### src/rtl/fsm_mealy_driver_pkg.sv
// Shared codes and table functions for the 4-state Mealy controller and its driver.
// T (next state), O (Mealy output) and hop (shortest-path input) are the only source of these tables.
package fsm_mealy_driver_pkg;

  typedef enum logic [1:0] {S0, S1, S2, S3} state_e;
  typedef enum logic [1:0] {A0, A1, A2, A3} in_e;
  typedef enum logic [2:0] {Y0, Y1, Y2, Y3, Y4} out_e;
  typedef enum logic [1:0] {DRV_IDLE, DRV_STEER, DRV_DONE} drv_e;

  localparam int MAX_HOPS = 2;

  function automatic state_e T(input state_e s, input logic [1:0] a);
    state_e n;
    n = S0;
    case (s)
      S0: case (a) 2'd0: n = S1; 2'd1: n = S1; 2'd2: n = S2; default: n = S2; endcase
      S1: case (a) 2'd0: n = S2; 2'd1: n = S3; 2'd2: n = S0; default: n = S2; endcase
      S2: case (a) 2'd0: n = S0; 2'd1: n = S2; 2'd2: n = S1; default: n = S2; endcase
      default: case (a) 2'd0: n = S0; 2'd1: n = S1; 2'd2: n = S3; default: n = S3; endcase
    endcase
    return n;
  endfunction

  function automatic out_e O(input state_e s, input logic [1:0] a);
    out_e y;
    y = Y0;
    case (s)
      S0: y = Y1;
      S1: case (a) 2'd0: y = Y3; 2'd1: y = Y1; 2'd2: y = Y1; default: y = Y3; endcase
      S2: case (a) 2'd0: y = Y2; 2'd1: y = Y0; 2'd2: y = Y1; default: y = Y4; endcase
      default: case (a) 2'd0: y = Y2; default: y = Y3; endcase
    endcase
    return y;
  endfunction

  // First input on a shortest path cur -> tgt; value is irrelevant when cur == tgt.
  function automatic in_e hop(input state_e cur, input state_e tgt);
    in_e a;
    a = A0;
    case (cur)
      S0: case (tgt) S2: a = A2; default: a = A0; endcase
      S1: case (tgt) S0: a = A2; S3: a = A1; default: a = A0; endcase
      S2: case (tgt) S1, S3: a = A2; default: a = A0; endcase
      default: case (tgt) S1: a = A1; default: a = A0; endcase
    endcase
    return a;
  endfunction

endpackage

### src/rtl/fsm_mealy_driver_model.sv
// Combinational T/O lookup of the controller tables, used for the shadow update and the checker.
module fsm_mealy_model
  import fsm_mealy_driver_pkg::*;
(
  input  logic [1:0] state_i,
  input  logic [1:0] in_i,
  output logic [1:0] next_o,
  output logic [2:0] out_o
);

  always_comb begin
    next_o = T(state_e'(state_i), in_i);
    out_o  = O(state_e'(state_i), in_i);
  end

endmodule

### src/rtl/fsm_mealy_driver.sv
// Steers the Mealy controller to a requested state over the shortest path while shadowing it.
// Optional checker against the controller's out/state ports: define FSM_DRV_CHECK_EN.
module fsm_mealy_driver
  import fsm_mealy_driver_pkg::*;
#(
  parameter logic [1:0] IDLE_IN = 2'b11,
  parameter int         CNT_W   = 8
) (
  input  logic             clk,
  input  logic             reset,
  input  logic             req_valid,
  output logic             req_ready,
  input  logic [1:0]       req_target,
  output logic             done,
  output logic [1:0]       done_state,
  output logic [1:0]       drv_in,
  input  logic [2:0]       dut_out,
  input  logic [2:0]       dut_state,
  output logic             err_flag,
  output logic [CNT_W-1:0] err_count
);

  drv_e       state_q, state_d;
  state_e     shadow_q, shadow_d;
  state_e     target_q, target_d;
  logic [1:0] drv_in_q, drv_in_d;
  logic [1:0] shadow_nxt;
  logic [2:0] exp_out;

  fsm_mealy_model u_model (
    .state_i (shadow_q),
    .in_i    (drv_in_q),
    .next_o  (shadow_nxt),
    .out_o   (exp_out)
  );

  // The shadow follows the controller on every edge, whatever the driver is doing.
  assign shadow_d = state_e'(shadow_nxt);
  assign drv_in   = drv_in_q;

  always_comb begin
    state_d    = state_q;
    target_d   = target_q;
    drv_in_d   = drv_in_q;
    req_ready  = 1'b0;
    done       = 1'b0;
    done_state = 2'b00;
    unique case (state_q)
      DRV_IDLE: begin
        req_ready = 1'b1;
        drv_in_d  = IDLE_IN;
        if (req_valid) begin
          target_d = state_e'(req_target);
          if (shadow_d == state_e'(req_target)) begin
            state_d = DRV_DONE;
          end else begin
            state_d  = DRV_STEER;
            drv_in_d = hop(shadow_d, state_e'(req_target));
          end
        end
      end
      DRV_STEER: begin
        if (shadow_d == target_q) begin
          state_d  = DRV_DONE;
          drv_in_d = IDLE_IN;
        end else begin
          drv_in_d = hop(shadow_d, target_q);
        end
      end
      DRV_DONE: begin
        done       = 1'b1;
        done_state = shadow_q;
        drv_in_d   = IDLE_IN;
        state_d    = DRV_IDLE;
      end
      default: begin
        state_d  = DRV_IDLE;
        drv_in_d = IDLE_IN;
      end
    endcase
  end

  always_ff @(posedge clk or negedge reset) begin
    if (!reset) begin
      state_q  <= DRV_IDLE;
      shadow_q <= S0;
      drv_in_q <= IDLE_IN;
    end else begin
      state_q  <= state_d;
      shadow_q <= shadow_d;
      drv_in_q <= drv_in_d;
    end
  end

  // Target is only read in STEER, after IDLE has loaded it, so it needs no reset.
  always_ff @(posedge clk) begin
    target_q <= target_d;
  end

`ifdef FSM_DRV_CHECK_EN
  logic             mismatch;
  logic             err_flag_q, err_flag_d;
  logic [CNT_W-1:0] err_count_q, err_count_d;

  assign mismatch = (dut_out != exp_out) || (dut_state != {1'b0, shadow_q});

  always_comb begin
    err_flag_d  = err_flag_q;
    err_count_d = err_count_q;
    if (mismatch) begin
      err_flag_d = 1'b1;
      if (err_count_q != {CNT_W{1'b1}}) begin
        err_count_d = err_count_q + {{(CNT_W-1){1'b0}}, 1'b1};
      end
    end
  end

  always_ff @(posedge clk or negedge reset) begin
    if (!reset) begin
      err_flag_q  <= 1'b0;
      err_count_q <= '0;
    end else begin
      err_flag_q  <= err_flag_d;
      err_count_q <= err_count_d;
    end
  end

  assign err_flag  = err_flag_q;
  assign err_count = err_count_q;
`else
  logic unused_chk;
  assign unused_chk = ^{exp_out, dut_out, dut_state};
  assign err_flag   = 1'b0;
  assign err_count  = '0;
`endif

endmodule
### config.mk
export PLATFORM = asap7
export DESIGN_NAME = fsm_mealy_driver
export DESIGN_NICKNAME = d
export VERILOG_FILES = /design/src/rtl/fsm_mealy_driver_pkg.sv /design/src/rtl/fsm_mealy_driver_model.sv /design/src/rtl/fsm_mealy_driver.sv
export SDC_FILE = /design/constraint.sdc
export NUM_CORES = 1
export LEC_CHECK = 0
export ABC_AREA = 1
export ABC_CLOCK_PERIOD_IN_PS = 270
export BUFFER_PORTS_ARGS = -buffer_cell BUFx4_ASAP7_75t_R
export CAP_MARGIN = 15
export CORE_UTILIZATION = 52
export CORNER = TC
export DETAILED_ROUTE_END_ITERATION = 7
export GPL_ROUTABILITY_DRIVEN = 0
export PLACE_DENSITY = 0.78
export SYNTH_ARGS = -nofsm -noshare
export SYNTH_HDL_FRONTEND = slang
export SYNTH_HIERARCHICAL = 1
export SYNTH_MINIMUM_KEEP_SIZE = 0
export SYNTH_SLANG_ARGS = --single-unit
### constraint.sdc
# times in ps, capacitances in fF
create_clock -name clk -period 270 [get_ports clk]
set_input_delay 27 -clock clk [delete_from_list [all_inputs] [get_ports clk]]
set_output_delay 27 -clock clk [all_outputs]
set_load 1 [all_outputs]
=== Yosys cells after proc, flatten, opt, wreduce, memory -nomap -nowiden ===
Cells that the tools add are included.

* Bits in registers: 8
* Latch bits: 0
* Bits in writable memories: 0
* Memory bits (read-only): 0
* Output and inout port bits: 15
* Memories kept: 0

* Add/subtract/negate cells: 0
* $mul: 0
* Divide/modulo/power cells: 0
* $lt $le $gt $ge: 0
* Eq/ne operators: 18
* Shift operators: 0
* Multiplexer cells: 26
* Bitwise logic cells: 0
* Reduce and logical (&&, ||, !) cells: 11

{| class="wikitable"
|+ Operators by type and width
! cell !! number
|-
| 2-bit one-hot mux with 2 select lines || 7
|-
| 2-bit two-way mux || 12
|-
| 2-bit one-hot mux with 3 select lines || 3
|-
| 2-bit == test, second input constant || 8
|-
| 2-bit by 1-bit == test with 1-bit output, second input constant || 6
|-
| 2-bit logical NOT || 6
|-
| 2-bit OR reduction || 3
|-
| 2-bit == test || 2
|-
| 1-bit two-way mux || 4
|-
| 2-bit != test, second input constant || 2
|-
| 2-bit AND reduction || 2
|}

=== Depth between registers and ports, before layout ===
Gate-level depths: netlist of run 1.

* Depth after elaboration: 9
* Depth in mapped cells: 11
* Depth with buffers taken out: 10

=== By module ===
Netlist of run 1, hierarchy kept.

{| class="wikitable"
|+ Modules (own cells, without submodules)
! module !! times used !! cells each !! area each (sq um) !! seq. area each (sq um)
|-
| fsm_mealy_driver || 1 || 78 || 9.287 || 2.858
|-
| fsm_mealy_model || 1 || 21 || 2.289 || 0.000
|}

=== Worst setup path before layout of run 1 ===
Ideal clock, no wire load.

* Kind: register to register
* From: register drv_in_q[1], in the netlist drv_in[1]
* To: register state_q[1]
* Setup time: 8.6 ps
* Arrival: 255.1 ps
* Required time: 261.4 ps
* Slack: 6.3 ps
* Cell stages (with the launch flop): 11
* Buffers on the path: 1
* Cells stage by stage: DFFASRHQNx1 -> INVx1 -> INVx2 -> NAND2x2 -> NAND2x1 -> AOI21x1 -> BUFx6f -> XOR2x1 -> NOR2x2 -> AOI21x1 -> NOR2x2

* Cells in the longest elaborated chain, start to end: 8
* Elaborated cells on any way between the ends: 16
* Those cells by class: 5 x eq/ne; 8 x mux; 3 x reduce/logical

{| class="wikitable"
|+ Ends and longest elaborated chain
! item !! line !! RTL
|-
| start: declaration || fsm_mealy_driver.sv:26 || <nowiki>logic [1:0] drv_in_q, drv_in_d;</nowiki>
|-
| start signal: assignment || fsm_mealy_driver.sv:91 || <nowiki>drv_in_q <= drv_in_d;</nowiki>
|-
| 2-bit by 1-bit == test with 1-bit output or 2-bit logical NOT (tied branches) || - ||
|-
| 2-bit OR reduction (no line) || - ||
|-
| 2-bit two-way mux || fsm_mealy_driver_pkg.sv:16 || <nowiki>S0: case (a) 2'd0: n = S1; 2'd1: n = S1; 2'd2: n = S2; default: n = S2; endcase</nowiki>
|-
| 2-bit one-hot mux with 3 select lines * || fsm_mealy_driver_pkg.sv:15 || <nowiki>case (s)</nowiki>
|-
| named net shadow_d[0] || fsm_mealy_driver.sv:24 || <nowiki>state_e shadow_q, shadow_d;</nowiki>
|-
| 2-bit == test || fsm_mealy_driver.sv:54 || <nowiki>if (shadow_d == state_e'(req_target)) begin</nowiki>
|-
| 2-bit two-way mux || fsm_mealy_driver.sv:54 ||
|-
| 2-bit two-way mux || fsm_mealy_driver.sv:52 || <nowiki>if (req_valid) begin</nowiki>
|-
| 2-bit one-hot mux with 2 select lines || fsm_mealy_driver.sv:48 || <nowiki>unique case (state_q)</nowiki>
|-
| end signal: assignment || fsm_mealy_driver.sv:89 || <nowiki>state_q <= state_d;</nowiki>
|-
| end: declaration || fsm_mealy_driver.sv:23 || <nowiki>drv_e state_q, state_d;</nowiki>
|}

The timed path passes the listed nets; every way through them passes the cells marked *. The select of a mux whose other input is x is not followed.
A chain may end at the register's enable or synchronous reset.

=== Worst setup path after layout of run 1 ===
* From: register shadow_q[0]
* To: register state_q[1]

* Cells in the longest elaborated chain, start to end: 6
* Elaborated cells on any way between the ends: 11
* Those cells by class: 5 x eq/ne; 4 x mux; 2 x reduce/logical

{| class="wikitable"
|+ Ends and longest elaborated chain
! item !! line !! RTL
|-
| start: declaration || fsm_mealy_driver.sv:24 ||
|-
| start signal: assignment || fsm_mealy_driver.sv:90 || <nowiki>shadow_q <= shadow_d;</nowiki>
|-
| 2-bit == test (tied with other cells) || - ||
|-
| 2-bit one-hot mux with 3 select lines * || fsm_mealy_driver_pkg.sv:15 ||
|-
| named net shadow_d[1] || fsm_mealy_driver.sv:24 ||
|-
| 2-bit == test || fsm_mealy_driver.sv:54 ||
|-
| 2-bit two-way mux || fsm_mealy_driver.sv:54 ||
|-
| 2-bit two-way mux || fsm_mealy_driver.sv:52 ||
|-
| 2-bit one-hot mux with 2 select lines || fsm_mealy_driver.sv:48 ||
|}

Marks and branches as above.

==> results.json, run 1 <==
{
  "worst_pin_slew_ps": 75.8,
  "syn_to_final_growth_pct": 22.0,
  "pin_count": 26,
  "post-dp-hpwl_um": 135,
  "ant_nets": 0,
  "clock_latency_ps": 37,
  "ff2ff_path_depth": 9,
  "wl_m3_um": 82,
  "setup_violations": 0,
  "synth_area_um2": 11.1,
  "crit_arrival_ps": 287,
  "grt_pass1_vias": 703,
  "hold_path_class": "in -> async",
  "syn_area_per_cell_um2": 0.117,
  "cp.required_ps": 290,
  "instances_no_fill": 149,
  "die_area_um2": 43.9,
  "core_um2": 19.8,
  "overflow": 0,
  "cts-htree-levels": 1,
  "clk_path_buf_depth": 2,
  "start_util_pct": 56.0,
  "critPathKind": "reg -> reg",
  "postPlaceCellArea_um2": 12.9,
  "numClockSinks": 8,
  "clkSlewWorstSetupHoldPaths_ps": 15,
  "m4_length_um": 12,
  "diodes": 0,
  "yosys_warnings": 33,
  "nNetsFinal": 130,
  "drtIter0Drc": 1,
  "portBuffers": 10,
  "fin_ws_ps": 2.97,
  "drtPass1Iterations": 2,
  "maxCapViolations": 0,
  "fp.dieH_um": 6.62,
  "critPathLaunchType": "flip-flop",
  "max_slew_margin_pct": 76.3,
  "rsz0062_at_grt": "yes",
  "track_usage_pct": 4.85,
  "wl_m2_um": 52,
  "grt.m2_usage_pct": 8.58,
  "numCtsBuffers": 3,
  "dpl.cell_count": 141,
  "pre_cts_slack_ps": -9.12,
  "final-hold-violation-count": 0,
  "post-route-drc-count": 0,
  "routedWlPerCell_um": 1.07,
  "die_w_um": 6.62,
  "synthCells": 95,
  "whs_ps": 16.9,
  "final_area_um2": 13.6,
  "drt-vias-per-instance": 4.54,
  "cts.root.buffer_cell": "BUFx2",
  "layout-drive-gt1-share_pct": 35.9,
  "cts_tree": "done",
  "max_clock_freq_mhz": 3740,
  "finalCriticalPeriod_ps": 267,
  "finClkSkew_ps": 1.80,
  "fillers": 118,
  "wirelength_um": 159,
  "status": "completed",
  "worstPathMaxFanout": 7,
  "drv_slew": 0,
  "end_kind": "flip-flop",
  "rows": 16,
  "grt_pass1_wl_um": 267,
  "period_share_pct": 98.9,
  "top_usage_layer": "M3",
  "m3_usage_pct": 10.3,
  "grt_max_degree": 10,
  "vias": 676,
  "m4_usage_pct": 0.980
}
## layout make-up
type                            count  area (um2)  area share (%)
Clock buffer                        3       0.219            1.61
Multi-Input combinational cell     57        6.28            46.3
Timing Repair Buffer               18        1.79            13.2
Tap cell                           32       0.933            6.88
Sequential cell                     8        2.86            21.1
Tie cell                           15       0.656            4.84
Inverter                           16       0.816            6.02
## flip-flops by register name, indices dropped and copies added (netlist names)
register  cells
shadow_q      2
drv_in        2
target_q      2
state_q       2
## repair_timing
action / in CTS / in global routing
resized for setup: 2 / 0
endpoints found under the hold margin: 6 / 3
endpoints found under the setup margin: 3 / 3
setup buffers: 0 / 3
hold buffers: 1 / 1
pin swaps: 0 / 1
## layer usage
layer / vias to the layer above / part of all wire (%)
M7: - / 0
M6: 0 / 0
M5: 0 / 6.9
M4: 13 / 7.5
M3: 29 / 52
M2: 342 / 33
M1: 292 / -
## worst paths after layout
check | start | to | slack, ps
min | reset | state_q[0] | 17
min reg2reg | target_q[1] | target_q[1] | 91
min in group clk | req_target[1] | target_q[1] | 22
max in group asynchronous | reset | drv_in[1] | 228
max | shadow_q[0] | state_q[1] | 3
max reg2reg | shadow_q[0] | state_q[1] | 3
## metrics by stage
step / TNS, ps / util [%]
3_3_place_gp: -9.21 / 64.9
2_1_floorplan: 0 / -
4_1_cts: 0 / 66.5
3_5_place_dp: -20.0 / 64.9
5_1_grt: -5.95 / 68.4
6_report: 0 / 68.4
## worst max-delay path, stage by stage (launching register included)
cell         delay (ps)
DFFASRHQNx1          60
INVx2                20
BUFx6f               21
XOR2x1               25
NAND2x2              12
NAND2x2              22
XNOR2x2              40
OAI21x1              18
NAND2x1              17
NOR2x2               11
## cells in the final DEF (no fill, tap or decap), types with 3 or more instances in the layout
master / count
NAND2x1: 12
NOR2x1: 12
BUFx4: 10
INVx1: 9
TIELOx1: 9
INVx2: 6
BUFx2: 6
DFFASRHQNx1: 6
TIEHIx1: 6
NOR2x2: 4
AOI21x1: 4
AND2x2: 3
AND3x1: 3
AO21x1: 3
OAI21x1: 3
BUFx3: 3
NAND2x2: 3
Power of run 1 is not shown: default switching activity piles up to over one toggle a cycle in this logic, so the estimate is an artifact.
==> run 2, diff against run 1 <==
--- a/config.mk
+++ b/config.mk
@@ -5,15 +5,14 @@
 export SDC_FILE = /design/constraint.sdc
 export NUM_CORES = 1
 export LEC_CHECK = 0
-export ABC_AREA = 1
 export ABC_CLOCK_PERIOD_IN_PS = 270
 export BUFFER_PORTS_ARGS = -buffer_cell BUFx4_ASAP7_75t_R
 export CAP_MARGIN = 15
-export CORE_UTILIZATION = 52
+export CORE_UTILIZATION = 50
 export CORNER = TC
 export DETAILED_ROUTE_END_ITERATION = 7
 export GPL_ROUTABILITY_DRIVEN = 0
-export PLACE_DENSITY = 0.78
+export PLACE_DENSITY = 0.77
 export SYNTH_ARGS = -nofsm -noshare
 export SYNTH_HDL_FRONTEND = slang
 export SYNTH_HIERARCHICAL = 1
==> run 2 against run 1 <==
Effect of this change:
- the run now ends with negative setup slack unresolved
- final cell count down 12%
- fmax is 6.5% lower
- area after synthesis decreased by 16%
- largest cell class unchanged
==> results.json, run 2 <==
{
  "vias": 643,
  "cts-htree-levels": 1,
  "post-dp-hpwl_um": 120,
  "max_slew_margin_pct": 79.8,
  "critPathKind": "reg -> reg",
  "cts.root.buffer_cell": "BUFx2",
  "start_util_pct": 54.0,
  "ant_nets": 0,
  "worst_pin_slew_ps": 64.5,
  "grt_max_degree": 8,
  "clk_path_buf_depth": 2,
  "pin_count": 26,
  "die_w_um": 6.32,
  "final_common_cell": "INVx1",
  "reg2reg_slack_ps": -16,
  "drtPass1Iterations": 2,
  "track_usage_pct": 4.88,
  "instances_no_fill": 131,
  "end_kind": "flip-flop",
  "finClkSkew_ps": 2.65,
  "finalCriticalPeriod_ps": 286,
  "yosys_warnings": 33,
  "layout-drive-gt1-share_pct": 44.6,
  "grt_pass1_wl_um": 253,
  "clock_latency_ps": 38,
  "diodes": 0,
  "hold_path_class": "in -> async",
  "portBuffers": 10,
  "maxCapViolations": 0,
  "fin_ws_ps": -15.5,
  "cp.required_ps": 292,
  "drv_slew": 0,
  "tns_ps": -28.9,
  "max_clock_freq_mhz": 3500,
  "clkSlewWorstSetupHoldPaths_ps": 16,
  "leakage_nw": 8.28,
  "period_share_pct": 106,
  "nNetsFinal": 113,
  "violations": "negative setup slack",
  "overflow": 0,
  "rows": 15,
  "pre_cts_slack_ps": -17.6,
  "final_cell_mix": "INVx1 (11), BUFx4 (10), TIELOx1 (9)",
  "wirelength_um": 142,
  "numCtsBuffers": 3,
  "syn_to_final_growth_pct": 25.3,
  "post-route-drc-count": 0,
  "grt_pass1_vias": 666,
  "p_per_area_mw_per_mm2": 29500,
  "ff2ff_path_depth": 8,
  "worstPathMaxFanout": 6,
  "routedWlPerCell_um": 1.08,
  "dpl.cell_count": 123,
  "reg2reg_to": "drv_in[0]",
  "numClockSinks": 8,
  "drtIter0Drc": 14,
  "cts_tree": "done",
  "synthCells": 78,
  "synth_area_um2": 9.33,
  "fp.dieH_um": 6.32,
  "crit_arrival_ps": 308,
  "status": "complete, but fails checks",
  "rsz0062_at_grt": "yes",
  "core_um2": 17.3,
  "drt-vias-per-instance": 4.91,
  "r2r-start": "drv_in[1]",
  "final-hold-violation-count": 0,
  "ir_drop_mv": 6.76,
  "syn_area_per_cell_um2": 0.120,
  "setup_violations": 3,
  "critPathLaunchType": "flip-flop",
  "die_area_um2": 39.9
}
run 2: through the flow:
stage	power, W	hold slack (ps)	util (%)	cell area (um2)
6_report	0.000345	15.2	67.7	11.7
5_1_grt	0.000360	13.3	67.7	11.7
4_1_cts	0.000340	14.8	67.2	11.6
3_5_place_dp	0.000312	27.3	64.1	11.1
3_3_place_gp	0.000308	27.2	64.1	11.1
2_1_floorplan	0.000285	0.332	-	9.91
run 2: critical path, cell delays in order (launching register included):
cell and delay [ps]:
DFFASRHQNx1 59, INVx2 18, AND2x2 25, AO21x1 21
AO22x2 37, XNOR2x2 34, AND2x4 20, OA21x2 22
OA222x2 33
run 2: where the power goes:
group | internal (W) | total [W] | switching, W | leakage, nW
clock | 0.0000149 | 0.0000268 | 0.0000118 | 0.273
sequential | 0.0000625 | 0.0000795 | 0.0000170 | 1.53
combinational | 0.000135 | 0.000239 | 0.000104 | 6.47
total | 0.000212 | 0.000345 | 0.000133 | 8.28
run 2: per-layer routing:
metal | track usage [%] | vias to the layer above | wire [um]
M1 | - | 267 | -
M2 | 10.1 | 332 | 52
M3 | 9.46 | 34 | 71
M4 | 1.13 | 10 | 9
M5 | 3.27 | 0 | 8
M6 | 0 | 0 | 0
M7 | 0 | - | 0
run 2: how the worst max path moves through the flow:
stage / endpoint / slack [ps] / startpoint / cells after the start
detailed placement: drv_in[0] / -18 / shadow_q[0] / 8
finish: drv_in[0] / -16 / drv_in[1] / 8
global placement: drv_in[0] / -14 / shadow_q[0] / 8
CTS: drv_in[0] / -14 / drv_in[1] / 8
global route: drv_in[0] / -22 / drv_in[1] / 8
floorplan: drv_in[0] / -21 / drv_in[1] / 9
run 2: timing repair:
item | 4_1_cts | 5_1_grt
setup buffers | 0 | 1
resized for setup | 1 | 0
hold endpoints to repair | 6 | 0
endpoints found under the setup margin | 3 | 4
pin swaps | 2 | 2
hold buffers | 3 | 0
cloned | 0 | 0
run 2: area by class of cell:
class,count,area [um2]
multi-input cells,40,4.53
tie cells,15,0.656
fillers,97,5.58
well taps,30,0.875
repair buffers,19,1.76
clock buffers,4,0.292
flip-flops and latches,8,2.86
inverters,15,0.714
Note: power is estimated with default switching activity, not from simulation.
==> run 3, diff against run 2 <==
--- a/config.mk
+++ b/config.mk
@@ -13,6 +13,7 @@
 export DETAILED_ROUTE_END_ITERATION = 7
 export GPL_ROUTABILITY_DRIVEN = 0
 export PLACE_DENSITY = 0.77
+export SETUP_SLACK_MARGIN = 20.0
 export SYNTH_ARGS = -nofsm -noshare
 export SYNTH_HDL_FRONTEND = slang
 export SYNTH_HIERARCHICAL = 1
==> run 3 against run 2 <==
Effect of this change:
- total power shrank 2.2%
- critical endpoint unchanged
- global-route usage about the same
- non-clock buffer count down 3
- the run still ends with negative setup slack unresolved
- critical path type unchanged
==> results.json, run 3 (same netlist as run 2, synthesis figures left out) <==
{
  "status": "complete, but fails checks",
  "violations": "negative setup slack",
  "ff2ff_path_depth": 8,
  "portBuffers": 10,
  "p_seq_share_pct": 23.7,
  "ant_nets": 0,
  "end_kind": "flip-flop",
  "drt-vias-per-instance": 5.14,
  "vias": 653,
  "fillers": 104,
  "fin_ws_ps": -16.6,
  "cts-htree-levels": 1,
  "whs_ps": 0.912,
  "switching_share_pct": 39.4,
  "drv_slew": 0,
  "drtIter0Drc": 14,
  "instances_no_fill": 127,
  "cts.root.buffer_cell": "BUFx2",
  "max_clock_freq_mhz": 3490,
  "critPathLaunchType": "flip-flop",
  "drtPass1Iterations": 2,
  "final_common_cell": "INVx1",
  "syn_to_final_growth_pct": 22.0,
  "routedWlPerCell_um": 1.17,
  "die_area_um2": 39.9,
  "start_util_pct": 54.0,
  "post-route-drc-count": 0,
  "layout-drive-gt1-share_pct": 42.3,
  "track_usage_pct": 4.91,
  "final_cell_mix": "INVx1 (11), BUFx4 (10), TIELOx1 (9)",
  "finClkSkew_ps": 2.28,
  "cp.required_ps": 290,
  "p_sw_w": 0.000133,
  "dpl.cell_count": 122,
  "power.internal_w": 0.000205,
  "setup_violations": 3,
  "leakage_nw": 8.00,
  "nNetsFinal": 110,
  "core_um2": 17.3,
  "pin_count": 26,
  "finalCriticalPeriod_ps": 287,
  "finalCoreUtilization_pct": 65.9,
  "fp.dieH_um": 6.32,
  "postPlaceCellArea_um2": 11.0,
  "numClockSinks": 8,
  "critPathKind": "reg -> reg",
  "numCtsBuffers": 3,
  "rows": 15,
  "ir_drop_mv": 7.22,
  "die_w_um": 6.32,
  "maxCapViolations": 0,
  "hold_path_class": "in -> async",
  "p_per_area_mw_per_mm2": 29700,
  "clock_latency_ps": 37,
  "worst_pin_slew_ps": 64.4,
  "diodes": 0,
  "period_share_pct": 106,
  "overflow": 0,
  "clkSlewWorstSetupHoldPaths_ps": 16,
  "wirelength_um": 148,
  "final-hold-violation-count": 0,
  "combPwrFrac_pct": 69.6,
  "crit_arrival_ps": 306,
  "max_slew_margin_pct": 79.9,
  "grt_pass1_wl_um": 255,
  "post-dp-hpwl_um": 124,
  "grt_max_degree": 8,
  "final_area_um2": 11.4,
  "grt_pass1_vias": 644,
  "cts_tree": "done",
  "worstPathMaxFanout": 5,
  "clk_path_buf_depth": 2,
  "power_frac_clock_pct": 6.7,
  "rsz0062_at_grt": "yes"
}
## run 3: cell count changes in the layout (fill, tap and decap cells not counted), sizes merged
cell and change:
BUF -4
## run 3: power by group through the flow
stage,Clock [W],Combinational (W),Sequential (W)
finish,0.0000226,0.000235,0.0000800
global route,0.0000237,0.000248,0.0000810
CTS,0.0000223,0.000235,0.0000791
detailed placement,0,0.000230,0.0000800
global placement,0,0.000226,0.0000798
floorplan,0,0.000210,0.0000748
## run 3: final timing paths
| check | slack, ps | to | from |
|---|---|---|---|
| setup / recovery | -17 | drv_in[0] | drv_in[1] |
| hold / removal | 0.9 | state_q[1] | reset |
| setup reg to reg | -17 | drv_in[0] | drv_in[1] |
| hold reg to reg | 76 | state_q[1] | state_q[1] |
| max in group asynchronous | 243 | drv_in[1] | reset |
| min in group clk | 23 | target_q[1] | req_target[1] |
## run 3: final cells by class
| class | instances | area [um2] | area share, % |
|---|---|---|---|
| repair buffers | 16 | 1.53 | 13.4 |
| multi-input cells | 40 | 4.53 | 39.8 |
| clock buffers | 3 | 0.219 | 1.92 |
| well taps | 30 | 0.875 | 7.68 |
| inverters | 15 | 0.714 | 6.27 |
| tie cells | 15 | 0.656 | 5.76 |
| flip-flops and latches | 8 | 2.86 | 25.1 |
## run 3: routing by layer
metal	vias to the layer above	track usage (%)	wire length, um
M1	260	-	-
M2	355	8.72	49
M3	30	10.6	77
M4	8	1.55	12
M5	0	3.16	8
M6	0	0	0
M7	-	0	0
## run 3: worst max-delay path: stages (launching register included)
cell         delay, ps
DFFASRHQNx1         61
INVx2               22
INVx2               10
OA211x2             35
AO21x2              33
XNOR2x2             32
AND2x4              20
OA21x2              22
OA222x2             33
## run 3: what timing repair did
item | CTS | global route
endpoints found under the hold margin | 6 | 0
pin swaps | 4 | 1
setup endpoints to repair | 4 | 4
hold buffers | 1 | 0
resized for setup | 0 | 1
setup buffers | 1 | 0
## run 3: metrics by stage
| stage | TNS [ps] | power [W] | worst slack [ps] |
|---|---|---|---|
| after floorplan | -28.6 | 0.000285 | -20.7 |
| after global placement | -19.6 | 0.000306 | -11.6 |
| after detailed placement | -30.0 | 0.000310 | -14.9 |
| after CTS | -31.3 | 0.000337 | -16.3 |
| after global routing | -49.1 | 0.000353 | -21.8 |
| final | -30.6 | 0.000338 | -16.6 |
